`config.mk`:
```
export PLATFORM = ihp-sg13g2
export DESIGN_NAME = ex_flag_stage
export DESIGN_NICKNAME = d
export VERILOG_FILES = /design/src/rtl/cpu_pkg.sv /design/src/rtl/branch_cond_eval.sv /design/src/rtl/ex_flag_stage.sv
export SDC_FILE = /design/constraint.sdc
export NUM_CORES = 1
export LEC_CHECK = 0
export BUFFER_PORTS_ARGS = -buffer_cell sg13g2_buf_1
export CAP_MARGIN = 20
export CORE_ASPECT_RATIO = 0.8
export CORE_MARGIN = 20
export CORE_UTILIZATION = 30
export CTS_BUF_LIST = sg13g2_buf_8
export CTS_CLUSTER_SIZE = 7
export DETAILED_ROUTE_END_ITERATION = 7
export PLACE_DENSITY = 0.57
export SLEW_MARGIN = 25
export SYNTH_ARGS = -nofsm -noshare
export SYNTH_HDL_FRONTEND = slang
export SYNTH_HIERARCHICAL = 1
export SYNTH_SLANG_ARGS = --single-unit
```
`constraint.sdc`:
```
create_clock -name clk -period 0.8 [get_ports clk]
set_input_delay 0.04 -clock clk [delete_from_list [all_inputs] [get_ports clk]]
set_output_delay 0.04 -clock clk [all_outputs]
set_load 0.01 [all_outputs]
```
`src/rtl/cpu_pkg.sv`:
```
// Shared CPU definitions: opcode and branch-condition encodings, default widths,
// and opcode-class helpers used by the execute/writeback flag stage.
package cpu_pkg;

    localparam int DEF_DATA_W   = 16;
    localparam int DEF_REG_AW   = 4;
    localparam int DEF_NUM_COND = 8;

    localparam logic [2:0] ADD = 3'b000;
    localparam logic [2:0] SUB = 3'b001;
    localparam logic [2:0] XOR = 3'b010;
    localparam logic [2:0] SLL = 3'b011;
    localparam logic [2:0] SRL = 3'b100;
    localparam logic [2:0] SRA = 3'b101;
    localparam logic [2:0] LL  = 3'b110;
    localparam logic [2:0] LH  = 3'b111;

    localparam logic [2:0] COND_NE     = 3'b000;
    localparam logic [2:0] COND_EQ     = 3'b001;
    localparam logic [2:0] COND_GT     = 3'b010;
    localparam logic [2:0] COND_LT     = 3'b011;
    localparam logic [2:0] COND_GE     = 3'b100;
    localparam logic [2:0] COND_LE     = 3'b101;
    localparam logic [2:0] COND_OVF    = 3'b110;
    localparam logic [2:0] COND_UNCOND = 3'b111;

    typedef struct packed {
        logic z;
        logic ov;
        logic n;
    } flags_t;

    // Arithmetic ops own the overflow flag; everything except the loads owns Z/N.
    function automatic logic op_sets_ov(input logic [2:0] op);
        return (op == ADD) || (op == SUB);
    endfunction

    function automatic logic op_sets_zn(input logic [2:0] op);
        return (op != LL) && (op != LH);
    endfunction

endpackage

```
`src/rtl/branch_cond_eval.sv`:
```
// Pure combinational branch-condition evaluator over a Z/OV/N flag triple.
module branch_cond_eval
    import cpu_pkg::*;
(
    input  logic       z,
    input  logic       ov,
    input  logic       n,
    input  logic [2:0] cond,
    output logic       taken
);

    logic w_lt;

    assign w_lt = n ^ ov;

    always_comb begin
        taken = 1'b0;
        unique case (cond)
            COND_NE:     taken = ~z;
            COND_EQ:     taken = z;
            COND_GT:     taken = ~z & ~w_lt;
            COND_LT:     taken = w_lt;
            COND_GE:     taken = ~w_lt;
            COND_LE:     taken = z | w_lt;
            COND_OVF:    taken = ov;
            COND_UNCOND: taken = 1'b1;
            default:     taken = 1'b0;
        endcase
    end

endmodule

```
`src/rtl/ex_flag_stage.sv`:
```
// Execute-to-writeback pipeline register with architectural Z/OV/N flags and branch decision.
// Optional EX_FLAG_BYPASS_EN: branch evaluates the next-state flags instead of the held ones.
module ex_flag_stage
    import cpu_pkg::*;
#(
    parameter int DATA_W   = DEF_DATA_W,
    parameter int REG_AW   = DEF_REG_AW,
    parameter int NUM_COND = DEF_NUM_COND
) (
    input  logic                        clk,
    input  logic                        rst,
    input  logic                        in_valid,
    input  logic [2:0]                  in_opcode,
    input  logic [DATA_W-1:0]           in_result,
    input  logic                        in_z,
    input  logic                        in_ov,
    input  logic                        in_n,
    input  logic                        in_wr_en,
    input  logic [REG_AW-1:0]           in_dst,
    input  logic                        stall,
    input  logic                        flush,
    input  logic                        clr_sticky,
    input  logic [$clog2(NUM_COND)-1:0] br_cond,
    output logic                        out_valid,
    output logic [DATA_W-1:0]           out_result,
    output logic                        out_wr_en,
    output logic [REG_AW-1:0]           out_dst,
    output logic                        flag_z,
    output logic                        flag_ov,
    output logic                        flag_n,
    output logic                        ov_sticky,
    output logic                        br_taken
);

    logic              r_valid;
    logic [DATA_W-1:0] r_result;
    logic              r_wr_en;
    logic [REG_AW-1:0] r_dst;
    flags_t            r_flags;
    logic              r_ov_sticky;

    logic   w_accept;
    logic   w_sticky_set;
    flags_t w_flags_next;
    flags_t w_br_flags;

    assign w_accept     = in_valid & ~stall & ~flush;
    assign w_sticky_set = w_accept & op_sets_ov(in_opcode) & in_ov;

    always_comb begin
        w_flags_next = r_flags;
        if (w_accept && op_sets_zn(in_opcode)) begin
            w_flags_next.z = in_z;
            w_flags_next.n = in_n;
        end
        if (w_accept && op_sets_ov(in_opcode)) begin
            w_flags_next.ov = in_ov;
        end
    end

    always_ff @(posedge clk) begin
        if (rst) begin
            r_valid     <= 1'b0;
            r_result    <= '0;
            r_wr_en     <= 1'b0;
            r_dst       <= '0;
            r_flags     <= '0;
            r_ov_sticky <= 1'b0;
        end else begin
            r_flags <= w_flags_next;
            // Set has priority over a same-cycle clear.
            if (w_sticky_set) begin
                r_ov_sticky <= 1'b1;
            end else if (clr_sticky) begin
                r_ov_sticky <= 1'b0;
            end
            if (flush) begin
                r_valid <= 1'b0;
                r_wr_en <= 1'b0;
            end else if (!stall) begin
                r_valid  <= in_valid;
                r_result <= in_result;
                r_dst    <= in_dst;
                r_wr_en  <= in_valid & in_wr_en & (in_dst != '0);
            end
        end
    end

`ifdef EX_FLAG_BYPASS_EN
    assign w_br_flags = w_flags_next;
`else
    assign w_br_flags = r_flags;
`endif

    branch_cond_eval u_branch_cond_eval (
        .z     (w_br_flags.z),
        .ov    (w_br_flags.ov),
        .n     (w_br_flags.n),
        .cond  (br_cond[2:0]),
        .taken (br_taken)
    );

    assign out_valid  = r_valid;
    assign out_result = r_result;
    assign out_wr_en  = r_wr_en;
    assign out_dst    = r_dst;
    assign flag_z     = r_flags.z;
    assign flag_ov    = r_flags.ov;
    assign flag_n     = r_flags.n;
    assign ov_sticky  = r_ov_sticky;

endmodule

```
==> flow_metrics.py, run 1 <==
metrics = {
    "status": {
        "status": "finished with violations",
        "violations": "setup timing",
    },
    "critical_path": {
        "r2r-start": "flag_n",
        "crit_fanout": 5,
        "crit_chain": "o21ai_1 -> a21oi_2 -> nor4_2 -> a21o_1 -> buf_2",
        "cp_top_family": "compound AO/OA/AOI/OAI gates",
        "endpoint_kind": "output port",
        "worstPathRequired_ps": 760,
        "start_kind": "register",
        "arrival_ps": 850,
        "cpPeakStageDelay_ps": 200,
        "worst_path_max_delay_cell": "dfrbpq_2",
        "reg2reg_setup_slack_ps": 180,
        "worst-path-buf-inv": 1,
        "path_class": "reg2out",
        "reg2reg_to": "flag_n",
        "reg2reg_depth": 3,
    },
    "job": {
        "drv_cap": 0,
    },
    "global_route": {
        "grt_start_max_net_pins": 9,
        "grt_overflow": 0,
        "grt_pass1_vias": 1262,
        "antenna_found_initial": 0,
        "grtUsageTotal": 0.0441,
        "grt_first_pass_wirelength_um": 7950,
    },
    "cts": {
        "clkSinkCount": 26,
        "tritoncts": "done",
        "worstSkewPairLatency_ps": 140,
        "numCtsBuffers": 5,
        "h-tree-depth": 2,
        "cts_max_path_buffers": 2,
        "cts_root_buf": "buf_8",
        "hold_buffers": 0,
        "clk_pin_slew_ps": 30,
    },
    "floorplanning": {
        "start_util": 0.326,
        "coreArea_um2": 6930,
        "dieArea_um2": 16100,
        "die_h_um": 118,
        "io-pin-count": 63,
        "rows": 19,
        "num_tap_cells": 0,
        "die_x_um": 137,
    },
    "hold_path": {
        "holdPathStages": 3,
        "whs_endpoint": "out_result[11]",
        "min-delay-start": "in_result[11]",
        "hp-class": "in2reg",
    },
    "route": {
        "ant_nets": 0,
        "drtIter0Drc": 59,
        "routedWlPerCell_um": 21.5,
        "drc": 0,
        "metal4_length_um": 42,
        "vias_per_cell": 4.74,
        "metal3_length_um": 2200,
        "routed_wl_um": 5050,
        "vias": 1113,
        "dr.pass1.iters": 4,
        "wl_metal2_um": 2800,
    },
    "timing": {
        "max_freq_mhz": 1120,
        "setup_viol": 1,
        "period_share": 1.11,
        "clock_skew_ps": 0,
        "tightest_slew_ps": 145,
        "final_hold_viol_count": 0,
        "relSlewSlack": 0.942,
        "min_period_ps": 891,
        "setup_slack_ps": -90.8,
        "fin_hold_ws_ps": 61.5,
        "slew_viol_final": 0,
        "drv_fanout": 0,
        "rsz0062_at_grt": "yes",
    },
    "synthesis": {
        "syn_area_um2": 2260,
        "synthMuxAreaShare": 0.0161,
        "postSynthAreaPerCell_um2": 16.6,
        "synth_cells": 136,
        "synth-simple-area-share": 0.255,
        "yosys_warnings": 4,
        "seq_area_frac_synth": 0.564,
        "synth_xor_area_frac": 0.00643,
        "synth_compound_area_frac": 0.124,
        "synth_comb_area_leader": "simple AND/OR/NAND/NOR gates",
        "ys_ff_latch": 26,
        "synth_cell_types": 26,
    },
    "placed_design": {
        "dp_hpwl_um": 4180,
        "dpl_cell_area_um2": 2950,
        "portBuffers": 61,
        "placed_cells": 226,
        "gp_congestion": 0.551,
    },
    "layout": {
        "area_delta_synth_final_pct": 37.5,
        "final_area_um2": 3110,
        "num-nets-final": 271,
        "fin_cells": 235,
        "drive_gt1_frac": 0.0851,
        "diodes": 0,
    },
    "pwr": {
        "ir_drop_uv": 13200,
        "powerDensity_nw_per_um2": 918,
        "power_leakage_uw": 0.247,
    },
}
## power by group
| part | internal, uW | switching [uW] | total, uW |
|---|---|---|---|
| Combinational | 108 | 128 | 236 |
| Clock | 469 | 310 | 779 |
| Sequential | 1820 | 15.3 | 1840 |
| Total | 2400 | 453 | 2850 |
## stage by stage
stage	setup WS [ps]	util	power, uW	TNS [ps]
4_1_cts	-74.9	0.447	2880	-74.9
5_1_grt	-140	0.448	2960	-140
3_5_place_dp	-15.6	0.426	2090	-18.1
3_3_place_gp	6.03	0.426	2090	0
2_1_floorplan	133	-	1970	0
6_report	-90.8	0.448	2850	-90.8
## worst register-to-register path, delay by kind of cell, from the launching register on
kind / cells / stage delay (ps)
AND/OR/NAND/NOR: 1 / 100
buffers and inverters: 1 / 90
multiplexers: 1 / 100
flip-flops: 1 / 200
## Yosys cell counts
library cell  count  area, um2
nor4_2            1       21.8
or4_1             1       14.5
or2_1             2       18.1
and2_1            1       9.07
nor3_2            1       16.3
a21o_1            1       12.7
a21oi_1          24        218
tiehi             1       7.26
mux2_1            2       36.3
nand4_1           1       10.9
nor2b_1           7       63.5
buf_1             2       14.5
a21oi_2           1       14.5
nand2_1          43        312
nor2_1            2       14.5
nand2b_2          2       29.0
o21ai_1           4       36.3
nand3_1           1       9.07
buf_2             4       36.3
xnor2_1           1       14.5
inv_1             1       5.44
nor4_1            1       10.9
nand2b_1          4       36.3
buf_4             1       14.5
dfrbpq_1         26       1270
nor3_1            1       9.07
## flip-flops by register name, indices dropped and copies added (netlist names)
signal and cells:
flag_n 1, flag_ov 1, out_result 16, ov_sticky 1, flag_z 1, out_wr_en 1
out_dst 4, out_valid 1
## what timing repair did
action,in CTS,in global routing
endpoints found under the setup margin,1,1
pin swaps,1,2
resized for setup,2,1
setup buffers,2,0
## final cells by class
type | count | area [um2]
Clock inverter | 2 | 10.9
Timing Repair Buffer | 74 | 595
Clock buffer | 5 | 118
Tie cell | 26 | 189
Fill cell | 448 | 3820
Inverter | 1 | 5.44
Multi-Input combinational cell | 101 | 913
Sequential cell | 26 | 1280
## routing by layer
layer / vias to the layer above / track usage / share of wire
Metal1: 644 / - / -
Metal2: 464 / 0.109 / 0.56
Metal3: 5 / 0.0719 / 0.44
Metal4: 0 / 0 / 0.0083
Metal5: - / 0 / 0
## worst max path at each step
stage | startpoint | endpoint | slack, ps | cells after the start
2_1_floorplan | flag_n | br_taken | 130 | 4
3_3_place_gp | stall | out_result[9] | 6 | 5
3_5_place_dp | stall | out_result[12] | -20 | 5
4_1_cts | flag_n | br_taken | -70 | 5
5_1_grt | flag_n | br_taken | -140 | 5
6_report | flag_n | br_taken | -90 | 5
## cells in the final DEF, fill, tap and decap left out, types with 2 or more instances in the layout
cell type / count
nand2b_2: 2
or2_1: 2
o21ai_1: 4
nor2b_1: 7
dfrbpq_1: 25
buf_8: 8
buf_1: 66
mux2_1: 2
tiehi: 26
a21oi_2: 2
nand2_1: 43
nand2b_1: 4
buf_2: 5
inv_1: 3
nor2_1: 2
a21oi_1: 23
## logic make-up after synthesis
kind of cell	count (synthesis)
mux	2
other cells	1
xor+xnor	1
buf+inv	8
compound gates	30
simple gates	68
flops	26
No activity file was read; power rests on OpenSTA's default activity.
==> run 2, diff against run 1 <==
- CTS_BUF_LIST: sg13g2_buf_8 -> unset
==> run 2 against run 1 <==
The run still ends with setup timing unresolved. First-iteration DRC count is 19% higher. Worst hold slack worse by 50 ps. Cell count is 2.6% higher. Flip-flop and latch count stayed put. Critical path depth stayed put. Design area is 1.7% higher. Non-clock buffer count is 6 higher. Utilization is 0.76 points higher. Fmax is 6.6% lower. Via count is 3.7% higher. Setup slack worse by 63 ps. Sequential share of layout area is 0.68 points lower. Critical path type unchanged. Critical endpoint unchanged. Largest cell class unchanged.
==> flow_metrics.py, run 2 (synthesized netlist as in run 1, its figures left out) <==
metrics = {
    "floorplanning": {
        "io-pin-count": 63,
        "num_tap_cells": 0,
        "dieArea_um2": 16100,
        "coreArea_um2": 6930,
        "start_util": 0.326,
        "rows": 19,
        "die_x_um": 137,
        "die_h_um": 118,
    },
    "cts": {
        "clk_pin_slew_ps": 50,
        "numCtsBuffers": 5,
        "clkSinkCount": 26,
        "cts_max_path_buffers": 2,
        "worstSkewPairLatency_ps": 190,
        "h-tree-depth": 2,
        "tritoncts": "done",
        "cts_root_buf": "buf_4",
    },
    "global_route": {
        "grt_first_pass_wirelength_um": 8240,
        "grt_overflow": 0,
        "grtUsageTotal": 0.0460,
        "antenna_found_initial": 0,
        "grt_start_max_net_pins": 9,
        "grt_pass1_vias": 1282,
    },
    "critical_path": {
        "r2r-start": "flag_n",
        "reg2reg_setup_slack_ps": 180,
        "worst_path_max_delay_cell": "dfrbpq_2",
        "reg2reg_depth": 3,
        "arrival_ps": 910,
        "reg2reg_to": "flag_n",
        "crit_fanout": 5,
        "path_class": "reg2out",
        "crit_chain": "o21ai_1 -> a21oi_2 -> nor4_2 -> a21o_1 -> buf_2",
        "worstPathRequired_ps": 760,
        "cpPeakStageDelay_ps": 210,
        "start_kind": "register",
        "endpoint_kind": "output port",
    },
    "pwr": {
        "power_leakage_uw": 0.243,
        "ir_drop_uv": 12500,
        "finalPower_uw": 2600,
        "powerDensity_nw_per_um2": 823,
    },
    "route": {
        "metal3_length_um": 2230,
        "drc": 0,
        "routedWlPerCell_um": 21.9,
        "metal4_length_um": 24,
        "drtIter0Drc": 70,
        "vias_per_cell": 4.79,
        "ant_nets": 0,
        "top_layer": "Metal4",
        "vias": 1154,
        "wl_metal2_um": 3020,
        "dr.pass1.iters": 4,
        "routed_wl_um": 5270,
    },
    "timing": {
        "rsz0062_at_grt": "yes",
        "relSlewSlack": 0.942,
        "period_share": 1.19,
        "fin_hold_ws_ps": 11.0,
        "final_hold_viol_count": 0,
        "max_freq_mhz": 1050,
        "setup_slack_ps": -154,
        "clock_skew_ps": 0,
        "drv_fanout": 0,
        "min_period_ps": 954,
        "tightest_slew_ps": 145,
        "setup_viol": 1,
        "slew_viol_final": 0,
    },
    "placed_design": {
        "dp_hpwl_um": 4180,
        "gp_congestion": 0.551,
        "portBuffers": 61,
        "placed_cells": 226,
        "dpl_cell_area_um2": 2950,
    },
    "layout": {
        "drive_gt1_frac": 0.0830,
        "finalCoreUtilization": 0.456,
        "final_cell_mix": "buf_1, nand2_1, tiehi",
        "diodes": 0,
        "final_area_um2": 3160,
        "num-nets-final": 277,
        "fin_cells": 241,
        "area_delta_synth_final_pct": 39.8,
        "fill_cells": 452,
        "largest_register_ffs": 16,
        "final_common_cell": "buf_1",
    },
    "hold_path": {
        "min-delay-start": "in_result[8]",
        "holdPathStages": 3,
        "whs_endpoint": "out_result[8]",
        "hp-class": "in2reg",
    },
    "status": {
        "violations": "setup timing",
        "status": "finished with violations",
    },
    "job": {
        "drv_cap": 0,
    },
}
[run 2: worst max-delay path by stage]
stage / to / start / slack (ps)
floorplan: br_taken / flag_n / 130
global placement: out_result[9] / stall / 6
detailed placement: out_result[12] / stall / -20
CTS: br_taken / flag_n / -140
global route: br_taken / flag_n / -210
finish: br_taken / flag_n / -150
[run 2: metal layers]
layer / GRT usage / up-vias
Metal1: - / 655
Metal4: 0 / 0
Metal2: 0.119 / 492
Metal3: 0.0710 / 7
Metal5: 0 / -
[run 2: power by group]
group / switching, uW / internal, uW
Sequential: 15.4 / 1810
Clock: 279 / 239
Combinational: 132 / 124
Total: 426 / 2180
[run 2: per-stage QoR]
stage	setup TNS (ps)	setup WS [ps]
floorplan	0	133
global placement	0	6.03
detailed placement	-18.1	-15.6
CTS	-139	-139
global route	-213	-213
finish	-154	-154
[run 2: cell type report]
type | instances | area, um2 | share of cell area
tie | 26 | 189 | 0.0597
sequential | 26 | 1280 | 0.404
timing repair buffer | 80 | 693 | 0.219
inverter | 1 | 5.44 | 0.00172
multi-input combinational | 101 | 913 | 0.289
clock inverter | 2 | 10.9 | 0.00345
clock buffer | 5 | 72.6 | 0.0230
[run 2: critical path: cells and delay by family (launching register included)]
kind	cells	cell delay [ps]
flip-flops	1	210
AND/OR/NAND/NOR	1	140
AO/OA/AOI/OAI	3	290
buffers and inverters	1	80
[run 2: repair_timing]
action,CTS,global route
endpoints found under the setup margin,1,1
pin swaps,1,2
setup buffers,2,0
cloned,0,0
resized for setup,2,1
endpoints found under the hold margin,6,0
hold buffers,6,0
==> run 3, diff against run 2 <==
- CORE_UTILIZATION: 30 -> 35
- GPL_TIMING_DRIVEN: unset -> 0
- PLACE_DENSITY: 0.57 -> 0.65
==> run 3 against run 2 <==
The flow still finishes with violations (setup timing). Setup slack better by 56 ps. Power down 0.65%. Wire length up 0.23%. Die area down 9.9%. Clock power about the same. Global-route usage up 0.83 points. Sequential power about the same. Count of clock-buffer cells in the layout unchanged. Fmax up 6.3%. Non-clock buffer count down 1. Flip-flop and latch count unchanged. Clock skew unchanged. Largest power group unchanged. Highest routed layer unchanged.
==> flow_metrics.py, run 3 (synthesized netlist as in run 1, its figures left out) <==
metrics = {
    "status": {
        "violations": "setup timing",
        "status": "finished with violations",
    },
    "pwr": {
        "p_sw_uw": 423,
        "ir_drop_uv": 11200,
        "pwr-share-comb": 0.093,
        "p_clk_frac": 0.199,
        "powerDensity_nw_per_um2": 835,
        "seqPwrFrac": 0.708,
        "power_leakage_uw": 0.193,
        "intPower_uw": 2160,
        "swShare": 0.164,
        "finalPower_uw": 2580,
    },
    "floorplanning": {
        "num_tap_cells": 0,
        "rows": 18,
        "coreArea_um2": 6070,
        "die_h_um": 112,
        "io-pin-count": 63,
        "die_x_um": 130,
        "dieArea_um2": 14500,
        "start_util": 0.372,
    },
    "route": {
        "vias": 1164,
        "vias_per_cell": 4.85,
        "ant_nets": 0,
        "drtIter0Drc": 37,
        "routedWlPerCell_um": 22.0,
        "routed_wl_um": 5290,
        "dr.pass1.iters": 4,
        "drc": 0,
    },
    "critical_path": {
        "path_class": "reg2out",
        "crit_fanout": 4,
        "start_kind": "register",
        "arrival_ps": 860,
        "endpoint_kind": "output port",
        "worstPathRequired_ps": 760,
    },
    "timing": {
        "max_freq_mhz": 1110,
        "slew_viol_final": 0,
        "period_share": 1.12,
        "rsz0062_at_grt": "yes",
        "setup_viol": 1,
        "setup_slack_ps": -97.5,
        "setup_tns_ps": -97.5,
        "drv_fanout": 0,
        "final_hold_viol_count": 0,
        "tightest_slew_ps": 176,
        "min_period_ps": 897,
        "relSlewSlack": 0.930,
        "clock_skew_ps": 0,
    },
    "layout": {
        "largest_register_ffs": 16,
        "fin_cells": 240,
        "multi_input_area_um2": 913,
        "final_common_cell": "buf_1",
        "fill_cells": 386,
        "area_delta_synth_final_pct": 36.9,
        "seqCellArea_um2": 1280,
        "finalCoreUtilization": 0.509,
        "drive_gt1_frac": 0.0792,
        "final_cell_mix": "buf_1, nand2_1, tiehi",
        "diodes": 0,
        "num-nets-final": 276,
    },
    "placed_design": {
        "dp_hpwl_um": 4350,
        "gp_congestion": 0.555,
        "placed_cells": 228,
        "portBuffers": 60,
    },
    "cts": {
        "worstSkewPairLatency_ps": 190,
        "h-tree-depth": 2,
        "tritoncts": "done",
        "numCtsBuffers": 5,
        "clkSinkCount": 26,
        "cts_root_buf": "buf_4",
        "cts_max_path_buffers": 2,
        "clk_pin_slew_ps": 50,
    },
    "global_route": {
        "grt_first_pass_wirelength_um": 8540,
        "antenna_found_initial": 0,
        "grt_overflow": 0,
        "grt_pass1_vias": 1334,
        "grtUsageTotal": 0.0543,
        "grt_start_max_net_pins": 9,
    },
    "hold_path": {
        "hp-class": "in2reg",
    },
    "job": {
        "drv_cap": 0,
    },
}
[run 3: cell types whose count changed in the layout (fill, tap and decap cells not counted)]
cell           delta
buf_2             +1
dlygate4sd3_1     -2
buf_8             -3
buf_1             +2
buf_4             +1
[run 3: layout make-up]
cell class                 count  share of cell area
sequential                    26               0.412
multi-input combinational    101               0.295
timing repair buffer          72               0.182
tie                           26              0.0610
clock buffer                   5              0.0235
buffer                         7              0.0211
clock inverter                 2             0.00352
inverter                       1             0.00176
[run 3: layer usage]
| layer | vias to the layer above | GRT usage | routed length, um |
|---|---|---|---|
| Metal1 | 651 | - | - |
| Metal2 | 501 | 0.139 | 2810 |
| Metal3 | 12 | 0.0859 | 2420 |
| Metal4 | 0 | 0 | 54 |
| Metal5 | - | 0 | 0 |
[run 3: repair_timing]
item                                   4_1_cts  5_1_grt
resized for setup                            3        1
endpoints found under the hold margin        4        0
hold buffers                                 4        0
pin swaps                                    3        2
setup endpoints to repair                    1        1
setup buffers                                1        0
[run 3: final timing paths]
kind / start / to / slack, ps / depth (start not counted)
max: flag_n / br_taken / -100 / 5
min: in_result[4] / out_result[4] / 9 / 3
max reg2reg: flag_n / flag_n / 190 / 3
min reg2reg: out_result[6] / out_result[6] / 290 / 2
[run 3: critical path, cell delays in order (launching register included)]
cell and delay, ps:
dfrbpq_2 200, o21ai_1 110, a21oi_2 80, nor4_2 90
a21o_1 100, buf_2 80
[run 3: per-stage QoR]
step	area, um2	worst slack (ps)	hold WS (ps)
2_1_floorplan	2440	133	145
3_3_place_gp	2880	40.3	209
3_5_place_dp	2930	-66.2	208
4_1_cts	3090	-110	3.00
5_1_grt	3090	-188	1.48
6_report	3090	-97.5	9.27
[run 3: power by group through the flow]
| stage | registers (uW) | logic, uW | clock network [uW] |
|---|---|---|---|
| floorplan | 1860 | 107 | 0 |
| global placement | 1850 | 215 | 0 |
| detailed placement | 1850 | 227 | 0 |
| CTS | 1830 | 243 | 540 |
| global route | 1830 | 275 | 590 |
| finish | 1830 | 241 | 515 |
